**src/rtl/rpsc_pkg.sv**
```systemverilog
// rtl/rpsc_pkg.sv - shared types, default parameters and helpers for the RPSC fault sequencer
package rpsc_pkg;

    typedef enum logic [1:0] {
        ARMED     = 2'd0,
        TRIPPED   = 2'd1,
        CLEARING  = 2'd2,
        LAMP_TEST = 2'd3
    } fault_seq_state_t;

    localparam int N_CH_DEF           = 8;
    localparam int DEBOUNCE_CYC_DEF   = 16;
    localparam int CLEAR_HOLD_CYC_DEF = 4;
    localparam int LAMP_TEST_CYC_DEF  = 1000;

    // Lowest set bit wins, so simultaneous faults resolve to the lowest channel.
    function automatic logic [4:0] lowest_set_index(input logic [31:0] v);
        lowest_set_index = '0;
        for (int i = 31; i >= 0; i--) begin
            if (v[i]) lowest_set_index = 5'(i);
        end
    endfunction

endpackage

```
**src/rtl/rpsc_debounce.sv**
```systemverilog
// rtl/rpsc_debounce.sv - single-channel 2-flop synchronizer plus stability counter
module rpsc_debounce #(
    parameter int DEBOUNCE_CYC = 16
) (
    input  logic clk,
    input  logic reset,
    input  logic raw,
    output logic q
);

    localparam int CW = $clog2(DEBOUNCE_CYC + 1);
    localparam logic [CW-1:0] CNT_LAST = CW'(DEBOUNCE_CYC - 1);

    logic          s1, s2;
    logic [CW-1:0] cnt;

    // q follows s2 once s2 has disagreed with q for DEBOUNCE_CYC consecutive cycles.
    always_ff @(posedge clk or negedge reset) begin
        if (!reset) begin
            s1  <= 1'b0;
            s2  <= 1'b0;
            cnt <= '0;
            q   <= 1'b0;
        end else begin
            s1 <= raw;
            s2 <= s1;
            if (s2 == q) begin
                cnt <= '0;
            end else if (cnt == CNT_LAST) begin
                q   <= s2;
                cnt <= '0;
            end else begin
                cnt <= cnt + CW'(1);
            end
        end
    end

endmodule

```
**src/rtl/rpsc_fault_sequencer.sv**
```systemverilog
// rtl/rpsc_fault_sequencer.sv - trip/acknowledge/clear and lamp-test sequencer; first-fault capture under RPSC_FIRST_FAULT_EN
module rpsc_fault_sequencer
    import rpsc_pkg::*;
#(
    parameter int N_CH           = N_CH_DEF,
    parameter int DEBOUNCE_CYC   = DEBOUNCE_CYC_DEF,
    parameter int CLEAR_HOLD_CYC = CLEAR_HOLD_CYC_DEF,
    parameter int LAMP_TEST_CYC  = LAMP_TEST_CYC_DEF
) (
    input  logic                    clk,
    input  logic                    reset,
    input  logic [N_CH-1:0]         fault_in,
    input  logic                    clear_req,
    input  logic                    lamp_test_req,
    output logic [N_CH-1:0]         fault_q,
    output logic [N_CH-1:0]         fault_mem,
    output logic                    trip,
    output logic                    ff_clear,
    output logic                    la_test,
    output logic [$clog2(N_CH)-1:0] first_fault_id,
    output logic                    first_fault_valid,
    output logic                    clear_rejected
);

    localparam int IDW      = $clog2(N_CH);
    localparam int HOLD_MAX = (CLEAR_HOLD_CYC > LAMP_TEST_CYC) ? CLEAR_HOLD_CYC : LAMP_TEST_CYC;
    localparam int HW       = $clog2(HOLD_MAX + 1);
    localparam logic [HW-1:0] CLR_LAST = HW'(CLEAR_HOLD_CYC - 1);
    localparam logic [HW-1:0] LT_LAST  = HW'(LAMP_TEST_CYC - 1);

    for (genvar i = 0; i < N_CH; i++) begin : g_db
        rpsc_debounce #(.DEBOUNCE_CYC(DEBOUNCE_CYC)) u_db (
            .clk   (clk),
            .reset (reset),
            .raw   (fault_in[i]),
            .q     (fault_q[i])
        );
    end

    logic any_fault;
    assign any_fault = |fault_q;

    // Registered edge pulses: request edge to FSM action is two cycles.
    logic clr_prev, lt_prev, clr_edge, lt_edge;

    always_ff @(posedge clk or negedge reset) begin
        if (!reset) begin
            clr_prev <= 1'b0;
            lt_prev  <= 1'b0;
            clr_edge <= 1'b0;
            lt_edge  <= 1'b0;
        end else begin
            clr_prev <= clear_req;
            lt_prev  <= lamp_test_req;
            clr_edge <= clear_req & ~clr_prev;
            lt_edge  <= lamp_test_req & ~lt_prev;
        end
    end

    fault_seq_state_t state, state_nx;
    logic [HW-1:0]    hold_cnt;
    logic             lt_from_trip, lt_fault;

    always_comb begin
        state_nx       = state;
        clear_rejected = 1'b0;
        case (state)
            ARMED: begin
                if (any_fault)    state_nx = TRIPPED;
                else if (lt_edge) state_nx = LAMP_TEST;
            end
            TRIPPED: begin
                // A clear edge takes precedence; a coincident lamp-test edge is dropped.
                if (clr_edge) begin
                    if (!any_fault) state_nx = CLEARING;
                    else            clear_rejected = 1'b1;
                end else if (lt_edge) begin
                    state_nx = LAMP_TEST;
                end
            end
            CLEARING: begin
                if (hold_cnt == CLR_LAST) state_nx = ARMED;
            end
            LAMP_TEST: begin
                if (hold_cnt == LT_LAST)
                    state_nx = (lt_from_trip || lt_fault || any_fault) ? TRIPPED : ARMED;
            end
            default: state_nx = ARMED;
        endcase
    end

    always_ff @(posedge clk or negedge reset) begin
        if (!reset) begin
            state        <= ARMED;
            hold_cnt     <= '0;
            lt_from_trip <= 1'b0;
            lt_fault     <= 1'b0;
            fault_mem    <= '0;
        end else begin
            state <= state_nx;
            if ((state_nx == state) && ((state == CLEARING) || (state == LAMP_TEST)))
                hold_cnt <= hold_cnt + HW'(1);
            else
                hold_cnt <= '0;
            if ((state != LAMP_TEST) && (state_nx == LAMP_TEST)) begin
                lt_from_trip <= (state == TRIPPED);
                lt_fault     <= 1'b0;
            end else if ((state == LAMP_TEST) && any_fault) begin
                lt_fault <= 1'b1;
            end
            fault_mem <= (state == CLEARING) ? '0 : (fault_mem | fault_q);
        end
    end

    assign trip     = (state == TRIPPED) || ((state == LAMP_TEST) && lt_from_trip);
    assign ff_clear = (state == CLEARING);
    assign la_test  = (state == LAMP_TEST);

`ifdef RPSC_FIRST_FAULT_EN
    logic [IDW-1:0] ff_id;
    logic           ff_valid;

    always_ff @(posedge clk or negedge reset) begin
        if (!reset) begin
            ff_id    <= '0;
            ff_valid <= 1'b0;
        end else if (state == CLEARING) begin
            ff_valid <= 1'b0;
        end else if (!ff_valid && any_fault) begin
            ff_valid <= 1'b1;
            ff_id    <= IDW'(lowest_set_index(32'(fault_q)));
        end
    end

    assign first_fault_id    = ff_id;
    assign first_fault_valid = ff_valid;
`else
    assign first_fault_id    = '0;
    assign first_fault_valid = 1'b0;
`endif

endmodule
```
**config.mk**
```make
export PLATFORM = asap7
export DESIGN_NAME = rpsc_fault_sequencer
export DESIGN_NICKNAME = d
export VERILOG_FILES = /design/src/rtl/rpsc_pkg.sv /design/src/rtl/rpsc_debounce.sv /design/src/rtl/rpsc_fault_sequencer.sv
export SDC_FILE = /design/constraint.sdc
export NUM_CORES = 1
export LEC_CHECK = 0
export BUFFER_PORTS_ARGS = -buffer_cell BUFx3_ASAP7_75t_R
export CAP_MARGIN = 15
export CORE_ASPECT_RATIO = 2
export CORE_MARGIN = 1.2
export CORE_UTILIZATION = 54
export CORNER = BC
export DETAILED_ROUTE_END_ITERATION = 16
export PLACE_DENSITY = 0.78
export SLEW_MARGIN = 40
export SYNTH_ARGS = -nofsm -noshare
export SYNTH_HDL_FRONTEND = slang
export SYNTH_SLANG_ARGS = --single-unit
export TNS_END_PERCENT = 20
```
**constraint.sdc**
```tcl
# times in ps, capacitances in fF
create_clock -name clk -period 160 [get_ports clk]
set_input_delay 16 -clock clk [delete_from_list [all_inputs] [get_ports clk]]
set_output_delay 16 -clock clk [all_outputs]
set_load 2 [all_outputs]
```
# Word-level counts from Yosys, hierarchy flattened
# Index checks and enable logic that the tools add are counted.
[word_totals] register_bits=90 inputBits=12
[op_classes] add_sub_neg=9 eq_ne=24 n_mux=31 n_bitwise=13 n_reduce_logical=19
[ops] op="$mux 5" count=16
[ops] op="$add 5x1->5 const B" count=8
[ops] op="$eq 5x4->1 const B" count=8
[ops] op="$reduce_and 2->1" count=8
[ops] op="$mux 2" count=6
[ops] op="$add 10x1->10 const B" count=1
[ops] op="$eq 10x10->1 const B" count=1
[ops] op="$eq 10x2->1 const B" count=1
[ops] op="$mux 10" count=1
[ops] op="$not 1->1" count=10
[ops] op="$eq 1x1->1" count=8
[ops] op="$mux 8" count=1
[ops] op="$or 8x8->8" count=1
[ops] op="$pmux 2 s4" count=1
[ops] op="$reduce_or 8->1" count=1
[ops] op="$eq 2x2->1 const B" count=3
[ops] op="$mux 1" count=6
[ops] op="$logic_and 1x1->1" count=4
[ops] op="$logic_or 1x1->1" count=4
[ops] op="$and 1x1->1" count=2
[ops] op="$eq 2x1->1 const B" count=1
[ops] op="$eq 2x2->1" count=1
[ops] op="$logic_not 2->1" count=1
[ops] op="$ne 2x2->1 const B" count=1
[ops] op="$reduce_bool 2->1" count=1

# Depth between registers and ports, before layout
# Gate-level depths: netlist of run 1.
[logic_depth] ltp_word=8 ltp_mapped=5 depth_no_buf=4

# Cells and area by module
# From an unflattened synthesis of run 1, not the netlist that was laid out.
[unflattened] hier_cells=322 hier_area_um2=55.433
[by_module_without_submodules] mod="rpsc_debounce" n_inst=8 cells_each=26 area_per_inst_um2=4.709 seq_area_each_um2=3.033
[by_module_without_submodules] mod="rpsc_fault_sequencer" n_inst=1 cells_each=114 area_per_inst_um2=17.758 seq_area_each_um2=9.856

# Worst setup path after synthesis of run 1
# OpenSTA, ideal clock, no wires.
[synth_timing] kind="reg2reg" start="register hold_cnt[1]" end="register hold_cnt[9]" t_arrival_ps=171.9 required_time_ps=145.2 slack_ps=-26.7 stages_incl_launch_ff=5 cell_sequence="DFFASRHQNx1 > OR5x2 > OR3x2 > XOR2x2 > AND3x2"
[synth_via] elab_chain_cells=6 word_cells_on_any_way=9 cone_classes="1 x add/sub; 3 x eq/ne; 4 x mux; 1 x reduce/logical"
[synth_lines] item="start, declared" line_no="rpsc_fault_sequencer.sv:61" rtl="logic [HW-1:0] hold_cnt;"
[synth_lines] item="start signal, assigned" line_no="rpsc_fault_sequencer.sv:102" rtl="hold_cnt <= hold_cnt + HW'(1);"
[synth_lines] item="$eq 10x10->1 or $eq 10x2->1 (tied branches)" line_no="rpsc_fault_sequencer.sv:85, rpsc_fault_sequencer.sv:82"
[synth_lines] item="$mux 2, on equally long branches" line_no="rpsc_fault_sequencer.sv:85, rpsc_fault_sequencer.sv:82"
[synth_lines] item="$pmux 2 s4" line_no="rpsc_fault_sequencer.sv:67" rtl="case (state)"
[synth_lines] item="$eq 2x2->1" line_no="rpsc_fault_sequencer.sv:101" rtl="if ((state_nx == state) && ((state == CLEARING) || (state == LAMP_TEST)))"
[synth_lines] item="$logic_and 1x1->1" line_no="rpsc_fault_sequencer.sv:101"
[synth_lines] item="$mux 10 (*)" line_no="rpsc_fault_sequencer.sv:101"
# Every way passes the cells marked *; elsewhere a longest branch is shown, timed or not.
# A chain may end at the register's enable or synchronous reset.

# Final worst setup path of run 1
[layout_timing] start="register g_db[5].u_db.q" end="output port clear_rejected"
[layout_via] elab_chain_cells=4
[layout_lines] item="start, declared" line_no="rpsc_debounce.sv:8" rtl="output logic q"
[layout_lines] item="start signal, assigned" line_no="rpsc_debounce.sv:23" rtl="q <= 1'b0;"
[layout_lines] item="start signal, assigned" line_no="rpsc_debounce.sv:30" rtl="q <= s2;"
[layout_lines] item="$reduce_or 8->1" line_no="rpsc_fault_sequencer.sv:41" rtl="assign any_fault = |fault_q;"
[layout_lines] item="$mux 1" line_no="rpsc_fault_sequencer.sv:75" rtl="if (!any_fault) state_nx = CLEARING;"
[layout_lines] item="$mux 1" line_no="rpsc_fault_sequencer.sv:74" rtl="if (clr_edge) begin"
[layout_lines] item="$mux 1" line_no="rpsc_fault_sequencer.sv:67"
[layout_lines] item="end, declared" line_no="rpsc_fault_sequencer.sv:22" rtl="output logic clear_rejected"
# No other way between the ends.

==> impl_metrics.py, run 1 <==
metrics = {
    "run_status": {
        "status": "finished, violations left",
        "violations": "setup timing",
    },
    "power": {
        "p_leak_nw": 35.4,
        "finalPower_mw": 1.82,
        "p_per_area_nw_per_um2": 24700,
        "irDropWorstVdd_mv": 6.99,
    },
    "worst_setup_path": {
        "cp_data_required_time_ps": 144,
        "cp-end-kind": "output port",
        "cp_max_fo": 3,
        "rrSetupSlack_ps": -11,
        "worstPathArrival_ps": 164,
        "cp-start-kind": "register",
        "critical_path_class": "register to output port",
    },
    "logic_synthesis": {
        "yosysSeqAreaShare": 0.612,
        "synth_comb_area_leader": "simple AND/OR/NAND/NOR gates",
        "yosysWarningCount": 1,
        "synth_compound_area_frac": 0.0790,
        "ys_types": 29,
        "synthCells": 324,
        "synth.avg_cell_area_um2": 0.172,
        "yosys.area_share.adder": 0,
        "yosys.area_share.xor_xnor": 0.0547,
        "synth-simple-area-share": 0.202,
        "ys_seq_elements": 90,
        "syn_area_um2": 55.7,
    },
    "place": {
        "dp.cells": 574,
        "globalplace.congestion": 0.565,
        "hpwl_um": 666,
        "io_buffer_count": 31,
    },
    "grt": {
        "first_global_vias": 3618,
        "grt_use_total": 0.0762,
        "grt_first_pass_wirelength_um": 1590,
        "grt_start_max_net_pins": 47,
        "grt-ovfl-total": 0,
    },
    "cells_and_area": {
        "fill_cells": 499,
        "seq_area_um2": 34.1,
        "stdcell_count": 643,
        "layout-drive-gt1-share": 0.365,
        "antennaDiodeCount": 0,
        "multi_input_area_um2": 18.8,
        "final_nets": 546,
        "area_delta_synth_final_pct": 32.2,
    },
    "sta": {
        "fin_crit_sh": 1.12,
        "slew_headroom": 0.716,
        "tightest_slew_ps": 90.8,
        "finalHoldViolations": 0,
        "drv_slew": 0,
        "fin_crit_ps": 180,
        "fmax_mhz": 5570,
        "fin_skew_ps": 3.55,
        "setup_slack_ps": -19.6,
        "rsz0062_at_grt": "true",
        "finalSetupViolCount": 7,
    },
    "clock_network": {
        "clock_latency_ps": 48,
        "h-tree-depth": 3,
        "numCtsBuffers": 9,
        "cts.sinks": 90,
        "clkSlewWorstSetupHoldPaths_ps": 20,
        "cts_tree": "built",
        "clockBufferDepth": 2,
        "cts_root_buffer": "BUFx4",
    },
    "drt": {
        "firstDrtPassIters": 3,
        "wirelength_um": 933,
        "first_iter_violations": 57,
        "viasPerCell": 5.54,
        "post-route-drc-count": 0,
        "post_drt_wl_per_cell_um": 1.45,
        "vias": 3563,
        "postRouteAntennaNets": 0,
    },
    "hold_path": {
        "hold_path.class": "input pin to asynchronous set/reset pin",
    },
    "die": {
        "start_util": 0.557,
        "die_h_um": 16.8,
        "rows": 52,
        "core_um2": 100,
        "dieWidth_um": 9.58,
        "die_area_um2": 161,
        "io_pins": 36,
    },
    "job": {
        "maxCapViolations": 0,
    },
}
path summary, 6_finish.rpt:
check                           startpoint                  end  cells past startpoint
min                                  reset  g_db[5].u_db.cnt[2]                      4
max reg2reg                    hold_cnt[2]          hold_cnt[9]                      4
min in group clk                 clear_req             clr_prev                      4
max in group asynchronous            reset       g_db[3].u_db.q                      4
min reg2reg                g_db[3].u_db.s1      g_db[3].u_db.s2                      1
max                         g_db[5].u_db.q       clear_rejected                      4
timing repair:
action,CTS,global route
resized for setup,4,4
setup endpoints to repair,8,17
pin swaps,11,13
endpoints found under the hold margin,102,0
setup buffers,4,9
hold buffers,40,0
where the power goes:
part / leakage [nW] / internal [mW] / switching, mW
Combinational: 24.5 / 0.337 / 0.278
Sequential: 9.69 / 0.656 / 0.0517
Clock: 1.26 / 0.214 / 0.279
worst max-delay path, stage by stage (launching register included):
cell,delay (ps)
DFFASRHQNx1,48
AND4x1,20
NAND2x1,14
AND3x1,20
BUFx3,14
synth_stat cells:
cell type | count | area share
BUFx2 | 14 | 0.018
OAI21x1 | 13 | 0.027
BUFx6f | 1 | 0.0026
AOI211x1 | 1 | 0.0031
XOR2x2 | 19 | 0.055
AND4x1 | 7 | 0.013
AND4x2 | 2 | 0.0042
NOR3x1 | 1 | 0.0029
OR3x4 | 1 | 0.0024
AND5x1 | 1 | 0.0021
TIELOx1 | 1 | 0.00079
OR3x1 | 12 | 0.019
OR4x1 | 8 | 0.015
AO21x1 | 3 | 0.0047
AND3x1 | 30 | 0.047
NAND2x1 | 13 | 0.020
OAI22x1 | 1 | 0.0026
OA21x2 | 2 | 0.0037
NOR2x1 | 19 | 0.030
DFFASRHQNx1 | 90 | 0.61
AND2x2 | 22 | 0.035
INVx1 | 37 | 0.029
OA211x2 | 1 | 0.0021
OR3x2 | 2 | 0.0037
TIEHIx1 | 1 | 0.00079
OR2x2 | 3 | 0.0047
OR5x2 | 1 | 0.0024
AOI21x1 | 17 | 0.036
AND3x2 | 1 | 0.0018
placed cells by master (no fill, tap or decap), drive strengths merged, types with 8 or more instances in the layout:
| cell | instances |
|---|---|
| BUF | 135 |
| DFFASRHQN | 90 |
| TIEHI | 90 |
| INV | 40 |
| AND3 | 31 |
| AND2 | 22 |
| XOR2 | 19 |
| NOR2 | 19 |
| AOI21 | 17 |
| OR3 | 15 |
| NAND2 | 13 |
| OAI21 | 13 |
| AND4 | 9 |
| OR4 | 8 |
area by class of cell:
class	count	area share
inverters	37	0.0230
repair buffers	122	0.139
tie cells	94	0.0558
well taps	104	0.0412
multi-input cells	180	0.255
flip-flops and latches	90	0.463
clock buffers	13	0.0186
clock inverters	3	0.00376
through the flow:
step                setup WS, ps  hold slack [ps]  setup TNS [ps]  area (um2)  utilization
detailed placement         -8.77             16.2           -11.1        67.8        0.677
global placement           -8.46             16.2           -9.08        67.8        0.677
finish                     -19.6            0.499           -75.2        73.6        0.736
CTS                        -20.5            0.228           -81.4        72.8        0.727
global route               -25.7            0.428            -110        73.6        0.736
floorplan                  -25.9           -0.903           -46.2        59.7            -
kinds of logic after synthesis:
| family | count (synthesis) |
|---|---|
| and+or+nand+nor | 123 |
| DFF | 90 |
| buffers and inverters | 52 |
| AOI/OAI and AO/OA | 38 |
| xor gates and xnor gates | 19 |
| other | 2 |
registers in the layout, summed over array words and instances, names as in the netlist:
register,cells
lt_from_trip,1
g_db.u_db.q,8
fault_mem,8
g_db.u_db.cnt,40
g_db.u_db.s1,8
g_db.u_db.s2,8
lt_fault,1
lt_prev,1
clr_edge,1
clr_prev,1
hold_cnt,10
lt_edge,1
state,2
per-layer routing:
metal | wire length [um] | GRT usage | vias up | part of all wire
M2 | 282 | 0.142 | 1996 | 0.30
M7 | 0 | 0 | - | 0
M4 | 70 | 0.0234 | 26 | 0.075
M6 | 0 | 0 | 0 | 0
M1 | - | - | 1375 | -
M5 | 24 | 0.0253 | 0 | 0.026
M3 | 555 | 0.177 | 166 | 0.59
Power figures use the tool's default switching activity.
==> run 2: changes to the inputs <==
SYNTH_HIERARCHICAL = 1   (was unset)
SYNTH_MINIMUM_KEEP_SIZE = 0   (was unset)
==> impl_metrics.py, run 2 <==
metrics = {
    "drt": {
        "postRouteAntennaNets": 0,
        "post_drt_wl_per_cell_um": 1.45,
        "post-route-drc-count": 0,
        "vias": 3504,
        "viasPerCell": 5.49,
        "first_iter_violations": 54,
        "firstDrtPassIters": 4,
        "wirelength_um": 923,
    },
    "clock_network": {
        "cts_tree": "built",
        "numCtsBuffers": 9,
        "h-tree-depth": 3,
        "cts.sinks": 90,
        "clkSlewWorstSetupHoldPaths_ps": 20,
        "cts_root_buffer": "BUFx4",
        "clockBufferDepth": 2,
        "clock_latency_ps": 49,
    },
    "worst_setup_path": {
        "cp_common_cell": "BUFx3",
        "critical_path_class": "register to output port",
        "cp-end-kind": "output port",
        "crit_family": "simple AND/OR/NAND/NOR gates",
        "slowest_delay_ps": 47,
        "r2r-start": "g_db[3].u_db/q",
        "cp-start-kind": "register",
        "cp_data_required_time_ps": 144,
        "worstPathArrival_ps": 204,
        "crit_chain": "INVx2 > OR4x1 > OR5x1 > BUFx3 > AND3x1 > BUFx3",
        "critPathSlowestCell": "DFFASRHQNx1",
        "reg2regPathDepth": 8,
        "worst-path-buf-inv": 3,
        "r2r_end": "state[0]",
        "cp.depth": 6,
        "cp_max_fo": 2,
        "rrSetupSlack_ps": -47,
        "critPathCapture": "clear_rejected",
        "startpoint": "g_db[3].u_db/q",
    },
    "cells_and_area": {
        "top_regs": "g_db.u_db/cnt x40, hold_cnt x10",
        "area_delta_synth_final_pct": 32.8,
        "multi_input_area_um2": 18.9,
        "layout-drive-gt1-share": 0.404,
        "fill_cells": 510,
        "stdcell_count": 638,
        "regMostFlops": "g_db.u_db/cnt",
        "seq_area_um2": 34.1,
        "final_cell_area_um2": 73.6,
        "antennaDiodeCount": 0,
        "final_nets": 541,
        "largest_reg_flops": 40,
        "final_cell_mix": "90 x DFFASRHQNx1, 90 x TIEHIx1, 68 x BUFx3, 43 x BUFx2, 33 x AND3x1",
    },
    "sta": {
        "finalHoldViolations": 0,
        "finalSetupViolCount": 18,
        "hold_slack_ps": 0.503,
        "setup_tns_ps": -312,
        "fmax_mhz": 4540,
        "setup_slack_ps": -60.3,
        "fin_skew_ps": 3.32,
        "tightest_slew_ps": 93.6,
        "fin_crit_ps": 220,
        "rsz0062_at_grt": "true",
        "fin_crit_sh": 1.38,
        "slew_headroom": 0.707,
        "drv_slew": 0,
    },
    "logic_synthesis": {
        "ys_seq_elements": 90,
        "yosysSeqAreaShare": 0.615,
        "synth.area.top_cells": "DFFASRHQNx1 62%, AND3x1 5.2%, XOR2x2 5.2%",
        "syn_area_um2": 55.4,
        "yosys.area.top_type": "DFFASRHQNx1",
        "synthCells": 322,
        "synth.most_common_cell": "DFFASRHQNx1",
        "yosysWarningCount": 40,
        "post-synth-top-area-fraction": 0.615,
        "ys_types": 25,
        "synthArstFlopShare": 1.00,
        "synth.avg_cell_area_um2": 0.172,
        "yosys_most_used_dff": "DFFASRHQNx1",
        "synth_commonest_cells": "90 x DFFASRHQNx1, 37 x INVx1, 33 x AND3x1",
    },
    "grt": {
        "grt_start_max_net_pins": 27,
        "first_global_vias": 3588,
        "grt_first_pass_wirelength_um": 1550,
        "grt-ovfl-total": 0,
        "grt_use_total": 0.0754,
    },
    "run_status": {
        "violations": "setup timing",
        "status": "finished, violations left",
    },
    "hold_path": {
        "hold_path.class": "input pin to asynchronous set/reset pin",
    },
    "place": {
        "hpwl_um": 677,
        "globalplace.congestion": 0.587,
        "dpl-instance-area_um2": 68.0,
        "dp.cells": 574,
        "io_buffer_count": 31,
    },
    "die": {
        "die_h_um": 16.7,
        "io_pins": 36,
        "core_um2": 99.3,
        "start_util": 0.558,
        "die_area_um2": 160,
        "dieWidth_um": 9.56,
        "rows": 52,
    },
    "power": {
        "irDropWorstVdd_mv": 6.00,
        "finalPower_mw": 1.68,
        "p_leak_nw": 37.5,
        "p_per_area_nw_per_um2": 22800,
    },
    "job": {
        "maxCapViolations": 0,
    },
}
-- run 2: changes by cell type after synthesis, moves of 3 or more --
| cell | change |
|---|---|
| NOR2x1 | -7 |
| OAI21x1 | -3 |
| OR3x4 | +8 |
| NAND2x1 | +3 |
| AND3x1 | +3 |
| BUFx2 | -9 |
| OR4x1 | +4 |
| TIEHIx1 | +8 |
| AOI21x1 | -7 |
| OR3x1 | -10 |
| OA21x2 | +18 |
| AND4x1 | -5 |
-- run 2: area by class of cell --
cell class / instances / share of cell area
clock inverter: 7 / 0.00852
sequential: 90 / 0.463
tie: 94 / 0.0559
timing repair buffer: 119 / 0.139
clock buffer: 9 / 0.0125
inverter: 37 / 0.0232
multi-input combinational: 178 / 0.256
tap: 104 / 0.0412
-- run 2: cells by family after synthesis --
logic type	Yosys count	share of synthesized area
buf+inv	44	0.0389
other cells	10	0.00789
compound gates	45	0.0897
flops	90	0.615
simple gates	115	0.196
xor+xnor	18	0.0521
-- run 2: metal layers --
| metal | share of wire | global-route usage | wire length (um) |
|---|---|---|---|
| M3 | 0.59 | 0.171 | 544 |
| M5 | 0.036 | 0.0322 | 33 |
| M7 | 0 | 0 | 0 |
| M4 | 0.064 | 0.0176 | 59 |
| M6 | 0 | 0 | 0 |
| M2 | 0.31 | 0.143 | 286 |
-- run 2: tightest hold or removal path: cells and delay by family --
kind	cells	cell delay, ps
buf+inv	4	56
-- run 2: through the flow --
stage	util	worst slack, ps
after CTS	0.736	-63.4
after floorplan	-	-39.8
after global routing	0.741	-66.6
after detailed placement	0.685	-32.4
final	0.741	-60.3
after global placement	0.685	-31.5
-- run 2: worst min path at each step --
stage,startpoint,to
floorplan,reset,clr_edge
global placement,fault_in[4],g_db[4].u_db/s1
detailed placement,fault_in[1],g_db[1].u_db/s1
CTS,reset,hold_cnt[3]
global route,reset,hold_cnt[3]
finish,reset,hold_cnt[3]
-- run 2: timing repair --
action	in CTS	in global routing
pin swaps	7	5
endpoints found under the setup margin	18	19
setup buffers	3	3
hold endpoints to repair	38	0
hold buffers	43	0
resized for setup	5	6
-- run 2: where the power goes --
group          total, mW  switching (mW)  internal, mW
logic              0.529           0.251         0.278
clock network      0.472           0.307         0.165
registers          0.674          0.0481         0.626
total               1.68           0.606          1.07
==> run 3: changes to the inputs <==
TNS_END_PERCENT = 30   (was 20)
==> impl_metrics.py, run 3 (synthesis gave the netlist of run 2 again) <==
metrics = {
    "sta": {
        "fin_crit_sh": 1.37,
        "setup_tns_ps": -303,
        "slew_headroom": 0.709,
        "fmax_mhz": 4550,
        "fin_skew_ps": 3.37,
        "finalSetupViolCount": 18,
        "rsz0062_at_grt": "true",
        "finalHoldViolations": 0,
        "tightest_slew_ps": 93.0,
        "fin_crit_ps": 220,
        "drv_slew": 0,
        "hold_slack_ps": 0.562,
        "setup_slack_ps": -59.8,
    },
    "clock_network": {
        "cts_root_buffer": "BUFx4",
        "cts_tree": "built",
        "h-tree-depth": 3,
        "clock_latency_ps": 49,
        "cts.sinks": 90,
        "numCtsBuffers": 9,
        "clkSlewWorstSetupHoldPaths_ps": 20,
        "clockBufferDepth": 2,
    },
    "drt": {
        "wl_m3_um": 544,
        "first_iter_violations": 65,
        "post_drt_wl_per_cell_um": 1.45,
        "post-route-drc-count": 0,
        "vias": 3542,
        "m2_length_um": 286,
        "postRouteAntennaNets": 0,
        "viasPerCell": 5.53,
        "wirelength_um": 931,
        "m4_length_um": 62,
        "firstDrtPassIters": 4,
    },
    "place": {
        "io_buffer_count": 31,
        "dpl-instance-area_um2": 68.0,
        "hpwl_um": 677,
        "globalplace.congestion": 0.587,
    },
    "grt": {
        "top_usage_layer": "M3",
        "m2_usage": 0.143,
        "first_global_vias": 3624,
        "grt_use_total": 0.0761,
        "grt_util_m3": 0.173,
        "grt_first_pass_wirelength_um": 1570,
        "grt_start_max_net_pins": 27,
        "grt-ovfl-total": 0,
        "grtUsagem4": 0.0179,
    },
    "worst_setup_path": {
        "worstPathArrival_ps": 204,
        "crit_family": "simple AND/OR/NAND/NOR gates",
        "crit_chain": "INVx2 > OR4x1 > OR5x1 > BUFx3 > AND3x1 > BUFx3",
        "slowest_delay_ps": 47,
        "cp_max_fo": 2,
        "cp-start-kind": "register",
        "cp_data_required_time_ps": 144,
        "critical_path_class": "register to output port",
        "worst-path-buf-inv": 3,
        "cp_common_cell": "BUFx3",
        "critPathSlowestCell": "DFFASRHQNx1",
        "cp-end-kind": "output port",
    },
    "die": {
        "dieWidth_um": 9.56,
        "die_h_um": 16.7,
        "die_area_um2": 160,
        "start_util": 0.558,
        "io_pins": 36,
        "core_um2": 99.3,
        "rows": 52,
    },
    "cells_and_area": {
        "final_nets": 543,
        "layout-drive-gt1-share": 0.409,
        "final_cell_mix": "90 x DFFASRHQNx1, 90 x TIEHIx1, 69 x BUFx3, 43 x BUFx2, 33 x AND3x1",
        "top_regs": "g_db.u_db/cnt x40, hold_cnt x10",
        "regMostFlops": "g_db.u_db/cnt",
        "antennaDiodeCount": 0,
        "fill_cells": 511,
        "largest_reg_flops": 40,
        "area_delta_synth_final_pct": 33.2,
        "final_cell_area_um2": 73.9,
    },
    "power": {
        "irDropWorstVdd_mv": 6.02,
        "p_per_area_nw_per_um2": 22700,
        "finalPower_mw": 1.68,
        "p_leak_nw": 37.9,
    },
    "run_status": {
        "status": "finished, violations left",
        "violations": "setup timing",
    },
    "hold_path": {
        "hold_path.class": "input pin to asynchronous set/reset pin",
    },
    "job": {
        "maxCapViolations": 0,
    },
}
run 3: changes by cell type in the layout (fill, tap and decap cells not counted), sizes merged:
cell	before	now
BUF	128	130
run 3: worst min-delay path, stage by stage:
cell and delay [ps]:
BUFx2 10, BUFx2 12, BUFx3 16, BUFx6f 19
run 3: what timing repair did:
item / in CTS / in global routing
setup endpoints to repair: 18 / 19
pin swaps: 11 / 5
gates resized for setup: 11 / 3
setup buffers: 6 / 3
hold buffers: 43 / 0
endpoints found under the hold margin: 38 / 0
run 3: metrics by stage:
step,cells,utilization,setup slack [ps]
global route,640,0.744,-66.6
floorplan,406,-,-39.8
global placement,574,0.685,-31.5
CTS,639,0.742,-63.4
detailed placement,574,0.685,-32.4
finish,640,0.744,-59.8
run 3: path summary, 6_finish.rpt:
kind / cells past startpoint / to / start / slack (ps)
worst min-delay path: 4 / hold_cnt[3] / reset / 0.6
worst min register to register: 1 / g_db[1].u_db/s2 / g_db[1].u_db/s1 / 29
worst max register to register: 7 / lt_fault / g_db[3].u_db/q / -44
min in group clk: 5 / g_db[5].u_db/s1 / fault_in[5] / 10
worst max-delay path: 6 / clear_rejected / g_db[3].u_db/q / -60
max in group asynchronous: 4 / g_db[0].u_db/cnt[2] / reset / 117
run 3: power breakdown:
part	leakage [nW]	total (mW)	switching (mW)	internal, mW
Combinational	27.1	0.533	0.254	0.279
Clock	1.16	0.472	0.307	0.165
Sequential	9.60	0.674	0.0480	0.626
Total	37.9	1.68	0.609	1.07
run 3: cell type report:
cell class | count | area [um2] | share of cell area
multi-input cells | 178 | 18.9 | 0.255
inverters | 37 | 1.72 | 0.0233
repair buffers | 121 | 10.5 | 0.142
clock inverters | 7 | 0.627 | 0.00849
clock buffers | 9 | 0.919 | 0.0124
well taps | 104 | 3.03 | 0.0411
flip-flops and latches | 90 | 34.1 | 0.462
tie cells | 94 | 4.11 | 0.0557
run 3: per-layer routing:
layer  vias to the layer above  share of wire
M1                        1367              -
M2                        1964           0.31
M3                         176           0.58
M4                          35          0.067
M5                           0          0.040
M6                           0              0
M7                           -              0
